--- src/rtl/input_port_pkg.sv ---
// Shared constants for the board input port: register map, debounce default, status bit layout.
package input_port_pkg;
    localparam logic [1:0] ADDR_SW   = 2'd0;
    localparam logic [1:0] ADDR_EVT  = 2'd1;
    localparam logic [1:0] ADDR_BTN  = 2'd2;
    localparam logic [1:0] ADDR_STAT = 2'd3;

    localparam int DEB_CYCLES_DEF = 50000;
    localparam int DATA_W         = 8;
    localparam int IRQ_BIT        = 7;

    typedef struct packed {
        logic              vld;
        logic [DATA_W-1:0] data;
    } rd_rsp_t;
endpackage

--- src/rtl/input_port_ctrl_if.sv ---
// CPU-side read port of the input peripheral: strobe/address in, registered data/valid and irq out.
interface input_port_ctrl_if;
    import input_port_pkg::*;

    logic              rd_en;
    logic [1:0]        addr;
    logic [DATA_W-1:0] rd_data;
    logic              rd_valid;
    logic              irq;

    modport master (output rd_en, addr, input rd_data, rd_valid, irq);
    modport slave  (input rd_en, addr, output rd_data, rd_valid, irq);
endinterface

--- src/rtl/input_port_ctrl_debounce_bit.sv ---
// One input bit: two-flop synchroniser followed by a stability counter; rise pulses on the
// same edge that the debounced value goes 0->1.
module debounce_bit
    import input_port_pkg::*;
#(
    parameter int DEB_CYCLES = DEB_CYCLES_DEF,
    parameter int CNT_W      = 16
) (
    input  logic clk,
    input  logic rst,
    input  logic din,
    output logic stable,
    output logic rise
);
    logic [1:0]       sync;
    logic [CNT_W-1:0] cnt;
    logic             done;

    // sync[1] is the synchronised sample; it must differ for DEB_CYCLES edges in a row
    assign done = (sync[1] != stable) && (cnt == CNT_W'(DEB_CYCLES - 1));
    assign rise = done && sync[1];

    always_ff @(posedge clk or posedge rst) begin
        if (rst) begin
            sync   <= '0;
            cnt    <= '0;
            stable <= 1'b0;
        end else begin
            sync <= {sync[0], din};
            if (sync[1] == stable) begin
                cnt <= '0;
            end else if (done) begin
                stable <= sync[1];
                cnt    <= '0;
            end else begin
                cnt <= cnt + CNT_W'(1);
            end
        end
    end
endmodule

--- src/rtl/input_port_ctrl.sv ---
// Board input peripheral: debounced switches/buttons, sticky press and overrun flags,
// one-cycle-latency read port and level interrupt.
module input_port_ctrl
    import input_port_pkg::*;
#(
    parameter int SW_W       = 8,
    parameter int BTN_W      = 4,
    parameter int DEB_CYCLES = DEB_CYCLES_DEF,
    parameter int CNT_W      = 16
) (
    input  logic              clk,
    input  logic              rst,
    input  logic [SW_W-1:0]   sw,
    input  logic [BTN_W-1:0]  btn,
    input_port_ctrl_if.slave  bus
);
    localparam int NB = SW_W + BTN_W;

    logic [NB-1:0]    raw, stab, rise;
    logic [SW_W-1:0]  sw_stable;
    logic [BTN_W-1:0] btn_stable, btn_rise;
    logic [BTN_W-1:0] evt, ovr, evt_nxt, ovr_nxt;
    logic             clr_evt, clr_ovr, irq_q;
    logic [DATA_W-1:0] rd_mux;
    rd_rsp_t          rsp;
    logic             unused_sw_rise;

    assign raw = {btn, sw};

    generate
        for (genvar i = 0; i < NB; i++) begin : g_deb
            debounce_bit #(.DEB_CYCLES(DEB_CYCLES), .CNT_W(CNT_W)) u_deb (
                .clk   (clk),
                .rst   (rst),
                .din   (raw[i]),
                .stable(stab[i]),
                .rise  (rise[i])
            );
        end
    endgenerate

    assign sw_stable      = stab[SW_W-1:0];
    assign btn_stable     = stab[NB-1:SW_W];
    assign btn_rise       = rise[NB-1:SW_W];
    assign unused_sw_rise = |rise[SW_W-1:0];

    assign clr_evt = bus.rd_en && (bus.addr == ADDR_EVT);
    assign clr_ovr = bus.rd_en && (bus.addr == ADDR_STAT);

    // a new press wins over a clear landing on the same edge
    assign evt_nxt = (evt & ~{BTN_W{clr_evt}}) | btn_rise;
    assign ovr_nxt = (ovr & ~{BTN_W{clr_ovr}}) | (btn_rise & evt);

    always_comb begin
        rd_mux = '0;
        case (bus.addr)
            ADDR_SW:  rd_mux[SW_W-1:0]  = sw_stable;
            ADDR_EVT: rd_mux[BTN_W-1:0] = evt;
            ADDR_BTN: rd_mux[BTN_W-1:0] = btn_stable;
            default: begin
                rd_mux[BTN_W-1:0] = ovr;
                rd_mux[IRQ_BIT]   = |evt;
            end
        endcase
    end

    always_ff @(posedge clk or posedge rst) begin
        if (rst) begin
            evt   <= '0;
            ovr   <= '0;
            irq_q <= 1'b0;
            rsp   <= '0;
        end else begin
            evt      <= evt_nxt;
            ovr      <= ovr_nxt;
            irq_q    <= |evt_nxt;
            rsp.vld  <= bus.rd_en;
            rsp.data <= bus.rd_en ? rd_mux : '0;
        end
    end

    assign bus.rd_data  = rsp.data;
    assign bus.rd_valid = rsp.vld;
    assign bus.irq      = irq_q;
endmodule

--- src/flat_wrapper.sv ---
// flat-port wrapper written by rule: the top's interface ports become plain ports
module input_port_ctrl_flat import input_port_pkg::*;
#(
    parameter int SW_W       = 8,
    parameter int BTN_W      = 4,
    parameter int DEB_CYCLES = DEB_CYCLES_DEF,
    parameter int CNT_W      = 16
)
  (clk, rst, sw, btn, bus_rd_en, bus_addr, bus_rd_data, bus_rd_valid, bus_irq);
  input_port_ctrl_if bus_i ();
  input  logic clk;
  input  logic rst;
  input  logic [SW_W-1:0] sw;
  input  logic [BTN_W-1:0] btn;
  input wire logic [$bits(bus_i.rd_en)-1:0] bus_rd_en;
  input wire logic [$bits(bus_i.addr)-1:0] bus_addr;
  output wire logic [$bits(bus_i.rd_data)-1:0] bus_rd_data;
  output wire logic [$bits(bus_i.rd_valid)-1:0] bus_rd_valid;
  output wire logic [$bits(bus_i.irq)-1:0] bus_irq;
  assign bus_i.rd_en = bus_rd_en;
  assign bus_i.addr = bus_addr;
  assign bus_rd_data = bus_i.rd_data;
  assign bus_rd_valid = bus_i.rd_valid;
  assign bus_irq = bus_i.irq;
  input_port_ctrl #(.SW_W(SW_W), .BTN_W(BTN_W), .DEB_CYCLES(DEB_CYCLES), .CNT_W(CNT_W)) u_core (.clk(clk), .rst(rst), .sw(sw), .btn(btn), .bus(bus_i));
endmodule
--- config.mk ---
export PLATFORM = ihp-sg13g2
export DESIGN_NAME = input_port_ctrl_flat
export DESIGN_NICKNAME = d
export VERILOG_FILES = /design/src/rtl/input_port_pkg.sv /design/src/rtl/input_port_ctrl_if.sv /design/src/rtl/input_port_ctrl_debounce_bit.sv /design/src/rtl/input_port_ctrl.sv /design/src/flat_wrapper.sv
export SDC_FILE = /design/constraint.sdc
export NUM_CORES = 1
export LEC_CHECK = 0
export ABC_AREA = 0
export BUFFER_PORTS_ARGS = -buffer_cell sg13g2_buf_2
export CAP_MARGIN = 20
export CELL_PAD_IN_SITES_DETAIL_PLACEMENT = 1
export CELL_PAD_IN_SITES_GLOBAL_PLACEMENT = 1
export CORE_UTILIZATION = 51
export CTS_CLUSTER_SIZE = 4
export DETAILED_ROUTE_END_ITERATION = 6
export PLACE_DENSITY = 0.83
export RECOVER_POWER = 50
export SLEW_MARGIN = 5
export SYNTH_ARGS = -nofsm -noshare
export SYNTH_HDL_FRONTEND = slang
export SYNTH_SLANG_ARGS = --single-unit
--- constraint.sdc ---
create_clock -name clk -period 7.2 [get_ports clk]
set_clock_uncertainty 0.05 [all_clocks]
set_input_delay 2.16 -clock clk [delete_from_list [all_inputs] [get_ports clk]]
set_output_delay 2.16 -clock clk [all_outputs]
set_load 0.01 [all_outputs]
## Word level (Yosys, flattened, before mapping)

Cells that the tools add are included.

- Add/subtract/negate cells: 12
- Bitwise logic cells: 19
- Mux-type cells: 28
- Equal/unequal tests: 39
- Reductions and logical operators: 34

Operators with widths:

| operator | count |
|---|---|
| $mux 16 | 24 |
| $add 16x1->16 const B | 12 |
| $eq 16x16->1 const B | 12 |
| $reduce_and 2->1 | 12 |
| $logic_and 1x1->1 | 18 |
| $and 4x4->4 | 3 |
| $eq 1x1->1 | 12 |
| $ne 1x1->1 | 12 |
| $not 1->1 | 12 |
| $pmux 4 s3 | 1 |
| $mux 8 | 1 |
| $not 4->4 | 2 |
| $or 4x4->4 | 2 |
| $reduce_or 4->1 | 2 |
| $eq 2x2->1 const B | 2 |
| $mux 3 | 1 |
| $eq 2x1->1 const B | 1 |
| $logic_not 2->1 | 1 |
| $pmux 1 s2 | 1 |
| $reduce_or 2->1 | 1 |

- Logic and storage cells: 173
- Output and inout bits: 10
- Flip-flop bits (word level): 246

## Depth between registers and ports, before layout

Gate-level depths: netlist of the first run.

- Depth in word-level cells: 6
- Depth in mapped cells: 8
- Gate-level depth less buffers: 5

## By module

From an unflattened synthesis of the first run, not the netlist that was laid out.

- Cell total of the unflattened synthesis: 1135
- Area, all modules: 21288.2 um2

Modules (own cells, without submodules):

| module | area an instance (um2) | times used | cells each | sequential area each (um2) |
|---|---|---|---|---|
| debounce_bit | 1658.4 | 12 | 90 | 930.8 |
| input_port_ctrl | 1387.9 | 1 | 55 | 881.8 |

## Worst setup path before layout of the first run

Ideal clock, no wire load.

- Kind: input-to-reg
- From: in bus_addr[1]
- To: reg u_core.irq_q (netlist: u_core.bus.irq)
- Data required time: 7.026 ns
- Buffers on the path: 2
- Arrival time: 2.744 ns
- Library setup time: 0.124 ns
- Slack: 4.282 ns
- Stages: 6
- Path through: buf_1 nand3b_1 buf_1 nand2_1 o21ai_1 or4_1

- Word-level cells in the longest chain between the ends: 6

Ends and longest elaborated chain:

| what | line | source |
|---|---|---|
| from (decl) | flat_wrapper.sv:16 | `input wire logic [$bits(bus_i.addr)-1:0] bus_addr;` |
| $eq 2x1->1 | input_port_ctrl.sv:47 | `assign clr_evt = bus.rd_en && (bus.addr == ADDR_EVT);` |
| $logic_and 1x1->1 | input_port_ctrl.sv:47 |  |
| $not 4->4 | input_port_ctrl.sv:51 | `assign evt_nxt = (evt & ~{BTN_W{clr_evt}}) \| btn_rise;` |
| $and 4x4->4 | input_port_ctrl.sv:51 |  |
| $or 4x4->4 | input_port_ctrl.sv:51 |  |
| $reduce_or 4->1 | input_port_ctrl.sv:76 | `irq_q <= \|evt_nxt;` |
| to (signal assigned) | input_port_ctrl.sv:76 |  |
| to (decl) | input_port_ctrl.sv:23 | `logic clr_evt, clr_ovr, irq_q;` |

No other way between the ends.
A chain may end at the register's enable or synchronous reset.

==> flow_metrics.py, run 1 <==
metrics = {
    "cells_and_area": {
        "fin_nets": 1194,
        "final_common_cell": "dfrbpq_1",
        "seq_area_sq_mm": 0.0121,
        "instances_no_fill": 1178,
        "nFillCells": 2187,
        "drive_gt1_share_pct": 9.08,
        "multiInputGateArea_sq_mm": 0.00763,
        "syn_to_final_growth_pct": 18.7,
        "antennaDiodeCount": 0,
        "mostFrequentLayoutCells": "246 x dfrbpq_1, 213 x nor2_1, 107 x xor2_1, 95 x nand2_1, 84 x xnor2_1",
    },
    "clock_network": {
        "clk_pin_slew_ns": 0.02,
        "clkSinkCount": 246,
        "postCtsResizedCells": 0,
        "clock_tree.root_cell": "buf_8",
        "clkLatencyLatePin_ns": 0.39,
        "tritoncts": "built",
        "h-tree-depth": 4,
        "cts_hold_buf": 0,
        "clockBufferDepth": 3,
        "cts_setup_buffers": 0,
        "numCtsBuffers": 79,
    },
    "global_routing": {
        "first_global_vias": 8184,
        "grt_antenna_before_repair": 0,
        "grt_overflow": 0,
        "grtUsageTotal_pct": 9.07,
        "grt_pass1_wl_um": 58600,
        "grt_max_degree": 17,
    },
    "status": {
        "violations": "max-fanout violations",
        "status": "finished with violations",
    },
    "worst_setup_path": {
        "cp.arrival_ns": 3.49,
        "cp_top_family": "buffers and inverters",
        "critPathBufInv": 7,
        "crit_slowest_cell": "buf_1",
        "critical_path_required_ns": 7.36,
        "cp_common_cell": "buf_1",
        "worstSetupPathType": "in -> async",
        "cp-start-kind": "primary input",
        "worstPathMaxFanout": 8,
        "cpPeakStageDelay_ns": 0.25,
        "endpoint_kind": "async pin",
        "crit_chain": "buf_2 > inv_1 > buf_1 > buf_1 > buf_1 > buf_1 > buf_1",
    },
    "synth": {
        "synth_top_area_share_pct": 59.3,
        "yosysSeqAreaShare_pct": 59.3,
        "ys_warn_count": 1,
        "synth-simple-area-share_pct": 21.9,
        "synth_area_leaders": "dfrbpq_1 59%, xor2_1 7.6%, nor2_1 7.6%",
        "ys_ff_latch": 246,
        "synth_comb_area_leader": "simple AND/OR/NAND/NOR gates",
        "synth_mux_area_share_pct": 1.64,
        "netlist_area_sq_mm": 0.0203,
        "syn_avg_cell_area_sq_um": 19.1,
        "synth_cell_types": 31,
        "synth_compound_area_share_pct": 0.759,
        "yosys.area.top_type": "dfrbpq_1",
        "synth_fp_nets": 1081,
        "post_synth_xor_area_fraction_pct": 13.6,
        "synthCells": 1064,
    },
    "detailed_routing": {
        "ant_nets": 0,
        "drt_iter0_drc": 498,
        "dr.pass1.iters": 4,
        "drc_errors": 0,
        "postRouteWirelength_um": 37200,
        "num_vias": 7842,
        "post_drt_wl_per_cell_um": 31.5,
        "viasPerCell": 6.66,
    },
    "placed_design": {
        "globalplace.congestion": 0.447,
        "place_inst": 1096,
        "dp_hpwl_um": 21100,
        "port_buffers": 26,
    },
    "timing": {
        "fin_crit_sh_pct": 46.3,
        "fmax_mhz": 300,
        "rsz0062_at_grt": "no",
        "final-max-slew-violation-count": 0,
        "fanout_violations": 1,
        "slew_headroom_pct": 75.8,
        "tightest_slew_ns": 0.607,
        "hold_viol_final": 0,
        "period_minus_slack_ns": 3.34,
        "tns_ns": 0,
        "setup_viol": 0,
    },
    "floorplanning": {
        "ios": 27,
        "initial_utilization_pct": 51.9,
        "core_sq_mm": 0.0392,
        "die_x_um": 235,
        "dieArea_sq_mm": 0.0550,
        "taps": 0,
        "die_height_um": 235,
        "num_rows": 52,
    },
    "power": {
        "ir_drop_v": 0.00253,
        "p_leak_nw": 1010,
        "powerDensity_mw_per_mm2": 172,
    },
    "hold_path": {
        "hp-class": "reg -> reg",
    },
    "flow_run": {
        "timing.max_cap.violations": 0,
    },
}
==> synthesized netlist by cell type <==
master and instances:
buf_2 8, a22oi_1 1, a21o_1 7, and2_1 29
inv_1 34, buf_1 34, nand3b_1 1, and4_1 7
nor2_2 1, xnor2_1 84, or2_1 3, buf_4 2
nand2_1 95, dfrbpq_1 246, mux4_1 4, buf_8 1
mux2_1 10, nor2b_1 3, nor3_2 4, nor3_1 26
nor4_2 6, nand4_1 47, xor2_1 107, nand3_1 45
a21oi_1 1, nand2b_1 16, nor2_1 213, o21ai_1 5
and3_1 4, nor4_1 18, or4_1 2
==> worst paths after layout <==
| path | startpoint | to | slack [ns] | cells after the start |
|---|---|---|---|---|
| worst max-delay path | rst | u_core.g_deb[1].u_deb.cnt[9] | 3.86 | 7 |
| worst min-delay path | u_core.g_deb[6].u_deb.sync[0] | u_core.g_deb[6].u_deb.sync[1] | 0.14 | 0 |
| worst max register to register | u_core.g_deb[4].u_deb.cnt[0] | u_core.g_deb[4].u_deb.cnt[15] | 5.41 | 5 |
| worst min register to register | u_core.g_deb[6].u_deb.sync[0] | u_core.g_deb[6].u_deb.sync[1] | 0.14 | 0 |
| max in group clk | u_core.bus.rd_data[7] | bus_rd_data[7] | 4.29 | 1 |
| min in group asynchronous | rst | u_core.g_deb[5].u_deb.stable | 2.26 | 3 |
==> layer usage <==
metal	share of wire (%)	vias to the layer above	track usage [%]	wire length (um)
Metal5	0	-	0	0
Metal4	2.8	0	0.166	1060
Metal1	-	3924	-	-
Metal2	61	3768	26.0	22600
Metal3	36	150	11.7	13500
==> registers in the layout, summed over array words and instances, names as in the netlist <==
signal,cells
u_core.g_deb.u_deb.sync,24
u_core.bus.irq,1
u_core.evt,4
u_core.bus.rd_valid,1
u_core.ovr,4
u_core.bus.rd_data,8
u_core.g_deb.u_deb.cnt,192
u_core.g_deb.u_deb.stable,12
==> logic make-up after synthesis <==
| kind of cell | after synthesis |
|---|---|
| compound gates | 14 |
| xor+xnor | 191 |
| buf+inv | 79 |
| flops | 246 |
| mux | 14 |
| simple gates | 520 |
==> layout make-up <==
| class | count | share of cell area, % |
|---|---|---|
| repair buffers | 77 | 2.48 |
| clock inverters | 1 | 0.0301 |
| clock buffers | 81 | 15.1 |
| flip-flops and latches | 246 | 50.0 |
| multi-input cells | 739 | 31.6 |
| inverters | 34 | 0.767 |
==> power breakdown <==
part / internal, mW / switching (mW)
Clock: 1.62 / 0.587
Sequential: 1.87 / 0.0146
Combinational: 0.0196 / 0.0394
Total: 3.51 / 0.641
==> metrics by stage <==
stage               hold slack (ns)  utilization [%]  setup WS, ns  cell area, sq um  total power, mW
floorplan                     0.134                -         0.624             20300             1.96
global placement              0.134             52.5          3.58             20600             1.95
detailed placement            0.135             52.5          3.52             20600             1.96
CTS                           0.122             61.8          3.83             24200             4.16
global route                  0.128             61.6          3.75             24100             4.23
finish                        0.136             61.6          3.86             24100             4.15
Power figures use the tool's default switching activity.
==> run 2, diff against run 1 <==
- CORE_UTILIZATION: 51 -> 46
- PLACE_DENSITY: 0.83 -> 0.79
- clock period: 7.2 -> 2.7 ns (I/O delays scaled with it)
==> flow_metrics.py, run 2 (synthesized netlist as in run 1, its figures left out) <==
metrics = {
    "clock_network": {
        "clock_tree.root_cell": "buf_8",
        "clkLatencyLatePin_ns": 0.39,
        "cts_setup_buffers": 0,
        "tritoncts": "built",
        "postCtsResizedCells": 0,
        "clk_pin_slew_ns": 0.02,
        "clockBufferDepth": 3,
        "cts_hold_buf": 0,
        "clkSinkCount": 246,
        "h-tree-depth": 4,
        "numCtsBuffers": 79,
    },
    "worst_setup_path": {
        "endpoint_kind": "async pin",
        "cpPeakStageDelay_ns": 0.26,
        "r2r.worst_path.cells": 5,
        "critical_path_required_ns": 2.85,
        "r2r_setup_slack_ns": 1.10,
        "crit_slowest_cell": "buf_1",
        "cp_common_cell": "buf_1",
        "r2r_start": "u_core.g_deb[2].u_deb.cnt[0]",
        "crit_chain": "buf_2 > inv_1 > buf_1 > buf_1 > buf_1",
        "cp.arrival_ns": 1.76,
        "worstPathMaxFanout": 8,
        "cp-start-kind": "primary input",
        "reg2reg_to": "u_core.g_deb[2].u_deb.cnt[15]",
        "worstSetupPathType": "in -> async",
    },
    "placed_design": {
        "globalplace.congestion": 0.476,
        "place_inst": 1102,
        "port_buffers": 26,
        "place_area_sq_mm": 0.0206,
        "dpl_worst_slack_ns": 0.865,
        "dp_hpwl_um": 21100,
    },
    "cells_and_area": {
        "fin_util_pct": 55.6,
        "instances_no_fill": 1184,
        "syn_to_final_growth_pct": 19.3,
        "mostFrequentLayoutCells": "246 x dfrbpq_1, 213 x nor2_1, 107 x xor2_1, 95 x nand2_1, 84 x xnor2_1",
        "antennaDiodeCount": 0,
        "drive_gt1_share_pct": 9.38,
        "largest_reg_flops": 192,
        "largestRegisters": "u_core.g_deb.u_deb.cnt: 192 flops, u_core.g_deb.u_deb.sync: 24 flops, u_core.g_deb.u_deb.stable: 12 flops",
        "regMostFlops": "u_core.g_deb.u_deb.cnt",
        "fin_nets": 1200,
        "design_area_sq_mm": 0.0242,
        "final_common_cell": "dfrbpq_1",
    },
    "timing": {
        "fanout_violations": 1,
        "tightest_slew_ns": 0.485,
        "final-max-slew-violation-count": 0,
        "fmax_mhz": 623,
        "slew_headroom_pct": 80.7,
        "setup_viol": 0,
        "tns_ns": 0,
        "hold_viol_final": 0,
        "rsz0062_at_grt": "no",
        "fin_crit_sh_pct": 59.4,
        "period_minus_slack_ns": 1.60,
        "hold_ws_ns": 0.138,
        "finalWorstSetupSlack_ns": 1.10,
    },
    "detailed_routing": {
        "dr_wl_metal3_um": 12700,
        "num_vias": 7335,
        "dr.pass1.iters": 4,
        "drc_errors": 0,
        "metal4WireLength_um": 270,
        "post_drt_wl_per_cell_um": 27.3,
        "highest_layer": "Metal4",
        "viasPerCell": 6.20,
        "drt_iter0_drc": 279,
        "postRouteWirelength_um": 32400,
        "metal2Wirelength_um": 19400,
        "ant_nets": 0,
    },
    "floorplanning": {
        "die_height_um": 245,
        "die_x_um": 245,
        "dieArea_sq_mm": 0.0601,
        "taps": 0,
        "initial_utilization_pct": 46.6,
        "num_rows": 55,
        "ios": 27,
        "core_sq_mm": 0.0436,
    },
    "flow_run": {
        "timing.max_cap.violations": 0,
    },
    "global_routing": {
        "first_global_vias": 7963,
        "grt_overflow": 0,
        "grt_max_degree": 17,
        "grt_pass1_wl_um": 53000,
        "grt_antenna_before_repair": 0,
        "grtUsageTotal_pct": 7.31,
    },
    "status": {
        "violations": "max-fanout violations",
        "status": "finished with violations",
    },
    "hold_path": {
        "hp-class": "reg -> reg",
        "hold_end": "u_core.g_deb[9].u_deb.sync[1]",
        "hold_depth": 0,
        "hold_start": "u_core.g_deb[9].u_deb.sync[0]",
    },
    "power": {
        "powerDensity_mw_per_mm2": 454,
        "p_leak_nw": 1280,
        "power_mw": 11.0,
        "ir_drop_v": 0.00968,
    },
}
run 2: cell count changes in the layout (fill, tap and decap cells not counted), sizes merged:
cell and change:
buf +6
run 2: power by group:
group          switching [mW]  internal (mW)  total [mW]
Clock                    1.49           4.31        5.81
Sequential             0.0377           5.00        5.04
Combinational           0.102         0.0530       0.156
Total                    1.63           9.36        11.0
run 2: per-layer routing:
metal	track usage, %	up-vias
Metal1	-	3949
Metal2	19.8	3337
Metal3	10.5	49
Metal4	0	0
Metal5	0	-
run 2: worst max-delay path: cells and delay by family:
kind / cells / cell delay [ns]
buffers and inverters: 5 / 0.94
run 2: worst max path at each step:
stage,startpoint,endpoint,cells past startpoint
after floorplan,rst,u_core.bus.irq,1
after global placement,rst,u_core.g_deb[6].u_deb.cnt[2],5
after detailed placement,rst,u_core.g_deb[6].u_deb.cnt[2],5
after CTS,u_core.bus.rd_data[7],bus_rd_data[7],1
after global routing,u_core.g_deb[2].u_deb.cnt[0],u_core.g_deb[2].u_deb.cnt[15],5
final,rst,u_core.g_deb[8].u_deb.stable,5
run 2: cell type report:
| class | count | area [sq um] |
|---|---|---|
| fillers | 2582 | 19400 |
| flip-flops and latches | 246 | 12100 |
| repair buffers | 83 | 637 |
| clock inverters | 1 | 7.26 |
| multi-input cells | 739 | 7700 |
| inverters | 34 | 185 |
| clock buffers | 81 | 3650 |
